### config.mk
export PLATFORM = ihp-sg13g2
export DESIGN_NAME = phy_rx
export DESIGN_NICKNAME = d
export VERILOG_FILES = /design/src/rtl/phy_rx.sv
export SDC_FILE = /design/constraint.sdc
export NUM_CORES = 1
export LEC_CHECK = 0
export ABC_CLOCK_PERIOD_IN_PS = 7150
export BUFFER_PORTS_ARGS = -buffer_cell sg13g2_buf_4
export CORE_MARGIN = 18
export CORE_UTILIZATION = 43
export CTS_CLUSTER_DIAMETER = 80
export DETAILED_ROUTE_END_ITERATION = 8
export GPL_ROUTABILITY_DRIVEN = 0
export SYNTH_ARGS = -nofsm -noshare
export SYNTH_HDL_FRONTEND = slang
export SYNTH_SLANG_ARGS = --single-unit
### constraint.sdc
create_clock -name clock32 -period 7.15 [get_ports clock32]
set_clock_uncertainty 0.05 [all_clocks]
set_input_delay 0.715 -clock clock32 [delete_from_list [all_inputs] [get_ports clock32]]
set_output_delay 0.715 -clock clock32 [all_outputs]
set_load 0.02 [all_outputs]
### src/rtl/phy_rx.sv
// Two-lane receive PHY: per-lane COM alignment, byte-to-word packing and lane un-striping.
// Optional mid-word COM detection with sticky word_err is enabled by defining PHY_RX_IDLE_CHECK_EN.
module phy_rx #(
    parameter logic [7:0] COM_SYMBOL = 8'hBC,
    parameter int         LOCK_COUNT = 4
) (
    input  logic        clock32,
    input  logic        reset,
    input  logic        data_in0,
    input  logic        data_in1,
    output logic [31:0] data_out,
    output logic        valid_out,
    output logic        lock0,
    output logic        lock1,
    output logic        overflow
`ifdef PHY_RX_IDLE_CHECK_EN
    ,
    output logic        word_err
`endif
);

    typedef enum logic [1:0] {
        SEARCH,
        CHECK,
        LOCKED
    } state_e;

    localparam logic [3:0] LOCK_N = 4'(LOCK_COUNT);

    logic [1:0]        din;
    state_e [1:0]      state_q, state_d;
    logic [1:0][7:0]   sh_q, sh_d;
    logic [1:0][2:0]   bit_cnt_q, bit_cnt_d;
    logic [1:0][3:0]   com_cnt_q, com_cnt_d;
    logic [1:0][1:0]   byte_idx_q, byte_idx_d;
    logic [1:0][31:0]  asm_q, asm_d;
    logic [1:0][31:0]  hold_q, hold_d;
    logic [1:0]        pend_q, pend_d;
    logic [1:0]        done;
    logic              ptr_q, ptr_d;
    logic              emit;
    logic [31:0]       data_q, data_d;
    logic              valid_q, valid_d;
    logic              ovf_q, ovf_d;
`ifdef PHY_RX_IDLE_CHECK_EN
    logic              err_q, err_d;
`endif

    assign din = {data_in1, data_in0};

    always_comb begin
        state_d    = state_q;
        sh_d       = sh_q;
        bit_cnt_d  = bit_cnt_q;
        com_cnt_d  = com_cnt_q;
        byte_idx_d = byte_idx_q;
        asm_d      = asm_q;
        hold_d     = hold_q;
        pend_d     = pend_q;
        done       = '0;
        ptr_d      = ptr_q;
        emit       = 1'b0;
        data_d     = data_q;
        valid_d    = 1'b0;
        ovf_d      = ovf_q;
`ifdef PHY_RX_IDLE_CHECK_EN
        err_d      = err_q;
`endif

        for (int unsigned n = 0; n < 2; n++) begin
            sh_d[n]      = {sh_q[n][6:0], din[n]};
            bit_cnt_d[n] = bit_cnt_q[n] + 3'd1;
            case (state_q[n])
                SEARCH: begin
                    if (sh_d[n] == COM_SYMBOL) begin
                        bit_cnt_d[n] = '0;
                        com_cnt_d[n] = 4'd1;
                        state_d[n]   = CHECK;
                    end
                end
                CHECK: begin
                    if (bit_cnt_q[n] == 3'd7) begin
                        if (sh_d[n] != COM_SYMBOL) begin
                            com_cnt_d[n] = '0;
                            state_d[n]   = SEARCH;
                        end else if (com_cnt_q[n] + 4'd1 == LOCK_N) begin
                            state_d[n]   = LOCKED;
                        end else begin
                            com_cnt_d[n] = com_cnt_q[n] + 4'd1;
                        end
                    end
                end
                LOCKED: begin
                    if (bit_cnt_q[n] == 3'd7) begin
                        if (sh_d[n] != COM_SYMBOL) begin
                            // slot 0 lands in [31:24]: offset is (3-idx)*8
                            asm_d[n][{~byte_idx_q[n], 3'b000} +: 8] = sh_d[n];
                            byte_idx_d[n] = byte_idx_q[n] + 2'd1;
                            if (byte_idx_q[n] == 2'd3) begin
                                done[n]   = 1'b1;
                                hold_d[n] = asm_d[n];
                            end
                        end
`ifdef PHY_RX_IDLE_CHECK_EN
                        else if (byte_idx_q[n] != 2'd0) begin
                            byte_idx_d[n] = '0;
                            err_d         = 1'b1;
                        end
`endif
                    end
                end
                default: state_d[n] = SEARCH;
            endcase
        end

        if (pend_q[ptr_q]) begin
            emit    = 1'b1;
            data_d  = hold_q[ptr_q];
            valid_d = 1'b1;
            ptr_d   = ~ptr_q;
        end

        // A word emitted on this same edge is not lost, so it is not an overflow
        for (int unsigned n = 0; n < 2; n++) begin
            if (emit && ptr_q == 1'(n)) pend_d[n] = 1'b0;
            if (done[n]) begin
                if (pend_q[n] && !(emit && ptr_q == 1'(n))) ovf_d = 1'b1;
                pend_d[n] = 1'b1;
            end
        end
    end

    always_ff @(posedge clock32 or posedge reset) begin
        if (reset) begin
            state_q[0] <= SEARCH;
            state_q[1] <= SEARCH;
            sh_q       <= '0;
            bit_cnt_q  <= '0;
            com_cnt_q  <= '0;
            byte_idx_q <= '0;
            asm_q      <= '0;
            hold_q     <= '0;
            pend_q     <= '0;
            ptr_q      <= 1'b0;
            data_q     <= '0;
            valid_q    <= 1'b0;
            ovf_q      <= 1'b0;
`ifdef PHY_RX_IDLE_CHECK_EN
            err_q      <= 1'b0;
`endif
        end else begin
            state_q    <= state_d;
            sh_q       <= sh_d;
            bit_cnt_q  <= bit_cnt_d;
            com_cnt_q  <= com_cnt_d;
            byte_idx_q <= byte_idx_d;
            asm_q      <= asm_d;
            hold_q     <= hold_d;
            pend_q     <= pend_d;
            ptr_q      <= ptr_d;
            data_q     <= data_d;
            valid_q    <= valid_d;
            ovf_q      <= ovf_d;
`ifdef PHY_RX_IDLE_CHECK_EN
            err_q      <= err_d;
`endif
        end
    end

    assign data_out  = data_q;
    assign valid_out = valid_q;
    assign lock0     = (state_q[0] == LOCKED);
    assign lock1     = (state_q[1] == LOCKED);
    assign overflow  = ovf_q;
`ifdef PHY_RX_IDLE_CHECK_EN
    assign word_err  = err_q;
`endif

endmodule

### After elaboration in Yosys (flattened, before gate mapping)

Cells that the tools add are included.

* mux-type cells: 47
* bitwise logic cells: 5
* reductions and logical operators: 20
* shifts and indexed selects: 4
* magnitude comparators: 1
* $add $sub $neg: 8
* equality and inequality tests: 22

Operator list (count)
* 32-bit bitwise mux: 2
* 32-bit two-way mux: 2
* 8-bit by 7-bit variable shift with 32-bit output, first input constant: 2
* 8-bit by 7-bit indexed part select with 32-bit output: 2
* 4-bit two-way mux: 8
* 4-bit AND reduction: 6
* 1-bit two-way mux: 19
* 8-bit equality test, second input constant: 2
* 2-bit two-way mux: 8
* 8-bit != test, second input constant: 2
* 4-bit one-hot mux with 2 select lines: 2
* 5-bit negator with 7-bit output: 2
* 3-bit two-way mux: 4
* 3-bit != test, second input constant: 4
* 2-bit one-hot mux with 3 select lines: 2
* 4-bit by 1-bit adder with 4-bit output, second input constant: 2
* 2-bit equality test, second input constant: 4
* 4-bit by 3-bit equality test with 1-bit output, second input constant: 2
* 2-bit != test, second input constant: 4
* 2-bit nonzero test: 4
* 3-bit by 1-bit adder with 3-bit output, second input constant: 2
* 3-bit equality test, second input constant: 2
* 3-bit AND reduction: 2
* 2-bit by 1-bit adder with 2-bit output, second input constant: 2
* other kinds (7): 16

* register bits: 201
* logic and storage cells: 127
* bits of input ports: 4
* output and inout port bits: 36

### Depth between registers and ports, before layout

Gate-level depths: netlist of run 1.

* depth in word-level cells: 10
* mapped depth: 7

### Least setup slack after synthesis of run 1

No wires, ideal clock.

* path kind: input to register
* start: input data_in0
* end: register asm_q[14] in the netlist's numbering
* stages: 7
* arrival time: 1.447 ns
* path slack: 5.531 ns
* buffers on the path: 3
* setup time: 0.122 ns
* path through: nor2_1 nand4_1 buf_1 buf_2 nand4_1 buf_2 mux2_1

* word-level cells in the longest chain between the ends: 2
* elaborated cells on any way between the ends: 4

RTL lines
* start: declaration: RTL line 9 `input logic data_in0,`
* 8-bit by 7-bit indexed part select with 32-bit output / 8-bit != test (equally long branches): RTL line 97, 95
* 32-bit bitwise mux / 3-bit AND reduction (equally long branches)
* end signal: assignment: RTL line 157 `asm_q <= asm_d;`
* end: declaration: RTL line 36 `logic [1:0][31:0] asm_q, asm_d;`

Several ways; a longest one is shown, not always the timed one.
A chain may end at the register's enable or synchronous reset.

### Worst setup path in the final report of run 1

* start: input data_in0
* end: register hold_q[30] in the netlist's numbering

* word-level cells in the longest chain between the ends: 2
* elaborated cells on any way between the ends: 4

RTL lines
* 8-bit by 7-bit indexed part select with 32-bit output / 8-bit != test (equally long branches): RTL line 97, 95
* 32-bit bitwise mux / 4-bit AND reduction (equally long branches)
* end signal: assignment: RTL line 158 `hold_q <= hold_d;`
* end: declaration: RTL line 37 `logic [1:0][31:0] hold_q, hold_d;`

Several ways; a longest one is shown, not always the timed one.

==> results of run 1 <==
metal layers:
layer / track usage / vias to the layer above / part of all wire
Metal1: - / 2451 / -
Metal2: 0.163 / 2174 / 0.55
Metal5: 0 / - / 0
Metal3: 0.0996 / 72 / 0.43
Metal4: 0 / 0 / 0.018
metrics by stage:
stage               cell area [sq um]  instances   util  power, mW  hold WS (ns)
floorplan                       13900        600      -       1.48         0.178
global placement                14400        656  0.452       1.48         0.215
detailed placement              14400        656  0.452       1.48         0.241
CTS                             16000        712  0.501       2.46         0.239
global route                    16000        712  0.501       2.51         0.258
finish                          16000        712  0.501       2.46         0.237
worst min-delay path by stage:
stage	from	to	slack, ns	cells after the start
finish	state_q[1]$_DFFE_PP0P_	state_q[0]$_DFFE_PP0P_	0.24	1
global route	state_q[1]$_DFFE_PP0P_	state_q[0]$_DFFE_PP0P_	0.26	1
global placement	state_q[1]$_DFFE_PP0P_	state_q[0]$_DFFE_PP0P_	0.21	1
detailed placement	state_q[3]$_DFFE_PP0P_	state_q[2]$_DFFE_PP0P_	0.24	1
floorplan	sh_d[12]$_DFF_PP0_	sh_d[13]$_DFF_PP0_	0.18	0
CTS	sh_d[3]$_DFF_PP0_	sh_d[4]$_DFF_PP0_	0.24	0
kinds of logic (layout without fill, tap and decap cells):
family | after synthesis | after routing | share of synthesized area
buffers and inverters | 54 | 166 | 0.0407
muxes | 112 | 112 | 0.146
and+or+nand+nor | 143 | 143 | 0.0901
AOI/OAI and AO/OA | 98 | 98 | 0.0647
xor gates and xnor gates | 8 | 8 | 0.00833
DFF | 185 | 185 | 0.650
power by group through the flow:
| stage | Sequential [mW] | Clock [mW] | Combinational (mW) |
|---|---|---|---|
| floorplan | 1.45 | 0 | 0.0244 |
| finish | 1.44 | 0.984 | 0.0341 |
| detailed placement | 1.45 | 0 | 0.0342 |
| global placement | 1.45 | 0 | 0.0315 |
| global route | 1.44 | 1.04 | 0.0382 |
| CTS | 1.44 | 0.991 | 0.0344 |
worst max-delay path, stage by stage:
cell	delay (ns)
buf_4	0.07
nor2_1	0.08
nand4_1	0.30
nand4_1	0.23
buf_1	0.23
buf_1	0.25
buf_1	0.26
mux2_1	0.21
cell type report:
type	count	share of cell area
clock buffer	49	0.0942
clock inverter	7	0.00239
inverter	15	0.00511
multi-input combinational	361	0.270
sequential	185	0.568
timing repair buffer	95	0.0609
cell usage in the layout (no fill, tap or decap):
master      n
buf_4      39
mux2_1    112
xnor2_1     6
inv_1      22
nand3_1     9
a21oi_1    75
nor2_1     47
nand2_1    15
and4_1      2
nand3b_1    1
xor2_1      2
and3_1      2
buf_1      56
nor4_1      2
nand4_1    13
a21o_1      2
nor2_2      1
or3_1       1
buf_16     16
o21ai_1    20
dfrbpq_1  185
or2_1       1
or4_1       3
buf_8      33
a221oi_1    1
nor3_1      2
and2_1     38
nor2b_1     4
nand2b_1    2
flip-flops by register name, indices dropped and copies added, names as in the netlist:
register    flops
state_q         4
asm_q          48
ptr_q           1
valid_out       1
com_cnt_q       8
byte_idx_q      4
data_out       32
bit_cnt_q       6
hold_q         64
overflow        1
sh_d           14
pend_q          2
==> metrics.txt, run 1 <==
RR Endpoint hold_q[30]$_DFFE_PP0P_; CP startpoint kind primary input; # DRC 0; WL Metal3 9560 um; max frequency 468 MHz; synthesized area per cell 23.2 sq um; n_diodes 0; Clock Pin Slew Worst Setup and Hold Paths 0.03 ns; Final Hold Viols 0; Metal2 Wirelength 12,000 um; switching share of power 0.144; Worst EP arrival 2.34 ns; Vias per Instance 6.60; Setup Buffers After CTS 0; hold_buf cts 0; Initial Util 0.437; placed wire-length estimate 16,100 um; clk buf depth 3; wire length on Metal4 391 um; Slew Limit Fails 0; Die Area 0.0467 sq mm; share of cells above drive strength 1 0.125; total number of vias 4,697; cells after synthesis 600; R2R setup slack 5.06 ns; NetSw 0.354 mW; Routed Antenna Nets 0; Synth Flop Type dfrbpq_1; area growth from synthesis to layout 14.6%; FF-to-FF path depth 7; initial antenna violation count 0; Period minus WS final 2.14 ns; syn nets 604; maximum vdd drop 2770 uV; Rows 47; status finished with violations; post-synth top area cell dfrbpq_1; CTS tree done; CTS H-Tree Depth 5; remaining global-route overflow 0; critical path class in -> reg; Register Area 0.00906 sq mm; Worst Tran Pin Value 0.723 ns; gr usage total 0.0640; worst setup margin 5.01 ns; drt wl/cell 30.9 um; first-pass GRT wire length 34,700 um; Seq pwr share 0.585; pwr/cell area 154 mW/mm^2; main area contributors after synthesis dfrbpq_1, mux2_1, a21oi_1, and2_1, nor2_1; Die Y 216 um; most frequent cell after synthesis dfrbpq_1; sequential area share after synthesis 0.650; Multi-input gate area 0.00431 sq mm; internal power 2.10 mW; Setup crit end kind register; final setup fails 0; CTS buffer count 49; Min-Delay Path Class reg -> reg; Tap Count 0; share of the synthesized area in the top cell type 0.650; Max-Slew Margin vs Limit 0.711; end point of the critical path hold_q[30]$_DFFE_PP0P_; Comb power frac 0.014; Netlist cell types 29; Pre-Repair DR Iteration Count 4; critical path fanouts, max 8; flops & latches, synth 185; max-fanout violation count 1; Mapped Area 0.0139 sq mm; Critical Path Start data_in0; Layout Nets 711; Die Wd 216 um; PortBufs 39; clock group share of total power 0.401; final cycle utilization of the critical path 0.299; violated checks fanout limit; MaxCap Viol Count 0; DR iter-0 viols 228; fill count 1,678; Worst Path Required 7.35 ns; CTS Root Cell buf_8; final WL 22,000 um; Sink Count 185; worst slack, placed 4.65 ns; # IOs 40; setup_tns 0 ns; Synth warnings 1; Commonest cells post-synth dfrbpq_1, mux2_1, a21oi_1, nor2_1, and2_1; Reg-to-Reg Start sh_d[2]$_DFF_PP0_; largest net degree at the start of global routing 17; Lkg Pwr 1120 nW; Core Footprint 0.0319 sq mm; RSZ-0062 raised after global routing no; vias in the first global route 5,045; clock insertion delay at the later pin of the skew report 0.37 ns; PostCTS Resize Cnt 0
(Power assumes the default switching activity.)
==> inputs of run 2 (changes only) <==
--- a/config.mk
+++ b/config.mk
@@ -5,7 +5,8 @@
 export SDC_FILE = /design/constraint.sdc
 export NUM_CORES = 1
 export LEC_CHECK = 0
-export ABC_CLOCK_PERIOD_IN_PS = 7150
+export ABC_AREA = 1
+export ABC_CLOCK_PERIOD_IN_PS = 2200
 export BUFFER_PORTS_ARGS = -buffer_cell sg13g2_buf_4
 export CORE_MARGIN = 18
 export CORE_UTILIZATION = 43
==> constraint.sdc (replaced) <==
create_clock -name clock32 -period 2.2 [get_ports clock32]
set_clock_uncertainty 0.05 [all_clocks]
set_input_delay 0.22 -clock clock32 [delete_from_list [all_inputs] [get_ports clock32]]
set_output_delay 0.22 -clock clock32 [all_outputs]
set_load 0.02 [all_outputs]
==> metrics.txt, run 2 <==
status finished with violations; Period minus WS final 1.60 ns; placed wire-length estimate 18,800 um; Worst path top cell family by delay buffers and inverters; final WL 25,100 um; first-pass GRT wire length 40,500 um; violated checks fanout limit; final setup fails 0; CP startpoint kind primary input; Lkg Pwr 1180 nW; initial antenna violation count 0; slowest CP cell dlygate4sd3_1; Layout Nets 1,035; wire length on Metal4 212 um; PortBufs 39; Initial Util 0.437; max reg flops 64; area growth from synthesis to layout 15.6%; Sink Count 185; vias in the first global route 6,485; Die Wd 223 um; hold slack 0.0820 ns; end point of the critical path overflow$_DFF_PP0_; Die Area 0.0499 sq mm; R2R setup slack 0.63 ns; worst-path cell chain dlygate4sd3_1 > buf_4 > inv_1 > nand2_1 > nor2_1 > nand2_2 > nand2_1 > nor2_2 > buf_2 > buf_1 > nand3_1 > nand3b_1; Die Y 223 um; FF-to-FF path depth 8; Util after Layout 0.505; fill count 1,949; Reg-to-Reg Start state_q[3]$_DFFE_PP0P_; Setup Buffers After CTS 0; largest register by flop count hold_q; Worst EP arrival 1.80 ns; Critical Path Max Stage Delay 0.35 ns; drt wl/cell 24.2 um; Setup crit end kind register; Worst path depth 12; max frequency 624 MHz; critical path fanouts, max 8; Synth Flop Type dfrbpq_1; Clock Pin Slew Worst Setup and Hold Paths 0.03 ns; Mapped Area 0.0151 sq mm; # IOs 40; Core Footprint 0.0346 sq mm; flops & latches, synth 185; WL Metal3 12,100 um; Netlist cell types 24; remaining global-route overflow 0; clk buf depth 3; sequential area share after synthesis 0.600; WP buf/inv 5; Min-Delay Path Class in -> async; total number of vias 6,150; final cycle utilization of the critical path 0.728; pwr/cell area 468 mW/mm^2; RSZ-0062 raised after global routing no; RR Endpoint overflow$_DFF_PP0_; maximum vdd drop 4490 uV; syn nets 893; critical path class in -> reg; Worst Path Required 2.40 ns; Pre-Repair DR Iteration Count 4; MaxCap Viol Count 0; clock insertion delay at the later pin of the skew report 0.37 ns; Slew Limit Fails 0; cells after synthesis 889; share of the synthesized area in the top cell type 0.600; Synth warnings 1; synthesized area per cell 17.0 sq um; CTS H-Tree Depth 5; gr usage total 0.0682; Critical Path Start data_in1; Commonest cells post-synth dfrbpq_1, nor2_1, nand2_1, o21ai_1, a21oi_1; DR iter-0 viols 249; # DRC 0; most common cell after layout, fill and taps aside dfrbpq_1; n_diodes 0; Rows 49; CTS Root Cell buf_8; CTS buffer count 49; Metal2 Wirelength 12,800 um; Final Hold Viols 0; Vias per Instance 5.94; Worst Tran Pin Value 0.363 ns; max-fanout violation count 1; Routed Antenna Nets 0; post-synth top area cell dfrbpq_1; setup_tns 0 ns; Max-Slew Margin vs Limit 0.855; main area contributors after synthesis dfrbpq_1, nor2_1, nand2_1, o21ai_1, a21oi_1; Tap Count 0; largest net degree at the start of global routing 17; CTS tree done; most frequent cells in the layout dfrbpq_1, nor2_1, nand2_1; most frequent cell after synthesis dfrbpq_1; CP most frequent cell nand2_1; Final Total Pwr 8.17 mW; share of cells above drive strength 1 0.115
==> run 2: cell count changes after synthesis, moves of 31 or more <==
cell / delta
a21o_1: +31
o21ai_1: +77
inv_1: +60
nand2_1: +122
nor2_1: +100
and2_1: -38
mux2_1: -94
==> run 2: kinds of logic (layout without fill, tap and decap cells) <==
group                     count (synthesis)  count (layout)  share of synthesized area
and+or+nand+nor                         329             329                      0.166
DFF                                     185             185                      0.600
muxes                                    18              18                     0.0216
AOI/OAI and AO/OA                       221             221                      0.141
buffers and inverters                   131             278                     0.0668
xor gates and xnor gates                  5               5                    0.00480
==> run 2: metal layers <==
layer   up-vias  part of all wire  global-route usage
Metal1     3320                 -                   -
Metal2     2758              0.51               0.159
Metal3       67              0.48               0.118
Metal4        5            0.0084                   0
Metal5        -            0.0011                   0
==> run 2: how the worst min path moves through the flow <==
stage                                  from                    end  cells past startpoint
after global placement    sh_d[5]$_DFF_PP0_      sh_d[6]$_DFF_PP0_                      0
final                                 reset  asm_q[58]$_DFFE_PP0P_                      2
after detailed placement  sh_d[3]$_DFF_PP0_      sh_d[4]$_DFF_PP0_                      0
after CTS                             reset  asm_q[58]$_DFFE_PP0P_                      2
after global routing                  reset  asm_q[58]$_DFFE_PP0P_                      2
after floorplan           sh_d[3]$_DFF_PP0_      sh_d[4]$_DFF_PP0_                      0
==> run 2: repair_timing <==
action / in CTS / in global routing
gates resized for setup: 0 / 0
hold endpoints to repair: 4 / 0
setup endpoints to repair: 0 / 0
hold buffers: 2 / 0
==> run 2: power breakdown <==
group / switching, mW / internal, mW / total [mW]
Clock: 1.05 / 2.17 / 3.21
Sequential: 0.0709 / 4.54 / 4.61
Combinational: 0.206 / 0.138 / 0.344
==> run 2: final cells by class <==
type | count | area [sq um] | area share
clock inverters | 7 | 38.1 | 0.00218
inverters | 83 | 483 | 0.0276
repair buffers | 139 | 1340 | 0.0770
clock buffers | 49 | 1500 | 0.0861
multi-input cells | 573 | 5030 | 0.288
flip-flops and latches | 185 | 9060 | 0.519
==> run 2: through the flow <==
| stage | cells | cell area [sq um] | worst slack, ns |
|---|---|---|---|
| floorplan | 889 | 15100 | 0.126 |
| global placement | 978 | 15900 | 0.692 |
| detailed placement | 978 | 15900 | 0.614 |
| CTS | 1036 | 17500 | 0.612 |
| global route | 1036 | 17500 | 0.483 |
| finish | 1036 | 17500 | 0.599 |
==> inputs of run 3 (changes only) <==
--- a/config.mk
+++ b/config.mk
@@ -6,7 +6,7 @@
 export NUM_CORES = 1
 export LEC_CHECK = 0
 export ABC_AREA = 1
-export ABC_CLOCK_PERIOD_IN_PS = 2200
+export ABC_CLOCK_PERIOD_IN_PS = 1500
 export BUFFER_PORTS_ARGS = -buffer_cell sg13g2_buf_4
 export CORE_MARGIN = 18
 export CORE_UTILIZATION = 43
==> constraint.sdc (replaced) <==
create_clock -name clock32 -period 1.5 [get_ports clock32]
set_clock_uncertainty 0.05 [all_clocks]
set_input_delay 0.15 -clock clock32 [delete_from_list [all_inputs] [get_ports clock32]]
set_output_delay 0.15 -clock clock32 [all_outputs]
set_load 0.02 [all_outputs]
==> metrics.txt, run 3 (synthesis results as in run 2) <==
final cycle utilization of the critical path 0.898; Metal2 Wirelength 13,200 um; worst-path cell chain inv_1 > nand2_1 > nor2_1 > nand2_2 > nand2_1 > buf_2 > buf_1 > mux2_1; Worst path top cell family by delay buffers and inverters; Tap Count 0; PostCTS Resize Cnt 0; n_diodes 0; Worst Path Required 1.71 ns; CP most frequent cell nand2_1; PortBufs 39; Layout Nets 1,049; final WL 25,600 um; WL Metal3 12,000 um; worst slack, placed 0.159 ns; fin cells 1,050; Max-Slew Margin vs Limit 0.902; Setup crit end kind register; worst setup margin 0.153 ns; vias in the first global route 6,540; most common cell after layout, fill and taps aside dfrbpq_1; Rows 49; wire length on Metal4 418 um; Initial Util 0.437; Lkg Pwr 1180 nW; status finished with violations; CP startpoint kind register; Min-Delay Path Class reg -> reg; Slew Limit Fails 0; Die Area 0.0499 sq mm; RSZ-0062 raised after global routing no; initial antenna violation count 0; CTS Root Cell buf_8; hold slack 0.172 ns; clock insertion delay at the later pin of the skew report 0.38 ns; Die Y 223 um; DR iter-0 viols 283; largest net degree at the start of global routing 17; critical path fanouts, max 8; MaxCap Viol Count 0; Clock Pin Slew Worst Setup and Hold Paths 0.03 ns; Pre-Repair DR Iteration Count 4; max-fanout violation count 1; RR Endpoint asm_q[51]$_DFFE_PP0P_; most frequent cells in the layout dfrbpq_1, nor2_1, nand2_1; R2R setup slack 0.15 ns; Die Wd 223 um; clk buf depth 3; Reg-to-Reg Start sh_d[14]$_DFF_PP0_; Sink Count 185; largest register by flop count hold_q; first-pass GRT wire length 40,700 um; slowest CP cell buf_1; Critical Path Start sh_d[14]$_DFF_PP0_; CTS tree done; WP buf/inv 3; max reg flops 64; # DRC 0; pwr/cell area 681 mW/mm^2; Vias per Instance 5.94; share of cells above drive strength 1 0.118; dpl cells 991; remaining global-route overflow 0; Worst EP arrival 1.55 ns; CTS H-Tree Depth 5; # IOs 40; drt wl/cell 24.4 um; Final Hold Viols 0; gr usage total 0.0690; area growth from synthesis to layout 16.4%; placed wire-length estimate 19,100 um; total number of vias 6,233; Core Footprint 0.0346 sq mm; Period minus WS final 1.35 ns; FF-to-FF path depth 8; final setup fails 0; violated checks fanout limit; Routed Antenna Nets 0; Worst path depth 8; critical path class reg -> reg; end point of the critical path asm_q[51]$_DFFE_PP0P_; max frequency 742 MHz; maximum vdd drop 5440 uV; Setup Buffers After CTS 0; Critical Path Max Stage Delay 0.23 ns; setup_tns 0 ns; Worst Tran Pin Value 0.245 ns; CTS buffer count 49
-- run 3: changes by cell type in the layout (fill, tap and decap cells not counted), sizes merged --
cell         previous run  this run
buf                   186       199
dlygate4sd3             2         3
-- run 3: stage by stage --
stage / total power [mW] / instance area, sq um / util
after floorplan: 7.11 / 15100 / -
after global placement: 7.31 / 16000 / 0.462
after detailed placement: 7.33 / 16000 / 0.462
after CTS: 12.0 / 17600 / 0.508
after global routing: 12.3 / 17600 / 0.508
final: 12.0 / 17600 / 0.508
-- run 3: report_power, final --
group	switching [mW]	internal, mW
logic	0.312	0.208
registers	0.101	6.66
clock network	1.52	3.18
total	1.93	10.0
-- run 3: layout make-up --
cell class	count	area (sq um)
Timing Repair Buffer	153	1460
Clock inverter	7	38.1
Multi-Input combinational cell	573	5030
Sequential cell	185	9060
Inverter	83	486
Clock buffer	49	1500
Fill cell	1910	17000
-- run 3: worst min path at each step --
stage	end	slack (ns)	depth (start not counted)	startpoint
after floorplan	sh_d[1]$_DFF_PP0_	0.13	0	data_in0
after global placement	sh_d[3]$_DFF_PP0_	0.16	0	sh_d[2]$_DFF_PP0_
after detailed placement	sh_d[4]$_DFF_PP0_	0.16	0	sh_d[3]$_DFF_PP0_
after CTS	sh_d[3]$_DFF_PP0_	0.17	0	sh_d[2]$_DFF_PP0_
after global routing	sh_d[9]$_DFF_PP0_	0.14	2	data_in1
final	sh_d[4]$_DFF_PP0_	0.17	0	sh_d[3]$_DFF_PP0_
-- run 3: routing by layer --
metal,part of all wire,track usage,up-vias
Metal5,0.00039,0,-
Metal4,0.016,0,2
Metal3,0.47,0.118,73
Metal1,-,-,3335
Metal2,0.52,0.163,2823
-- run 3: timing repair --
item	CTS	global route
setup endpoints to repair	0	0
endpoints found under the hold margin	6	0
hold buffers	3	0
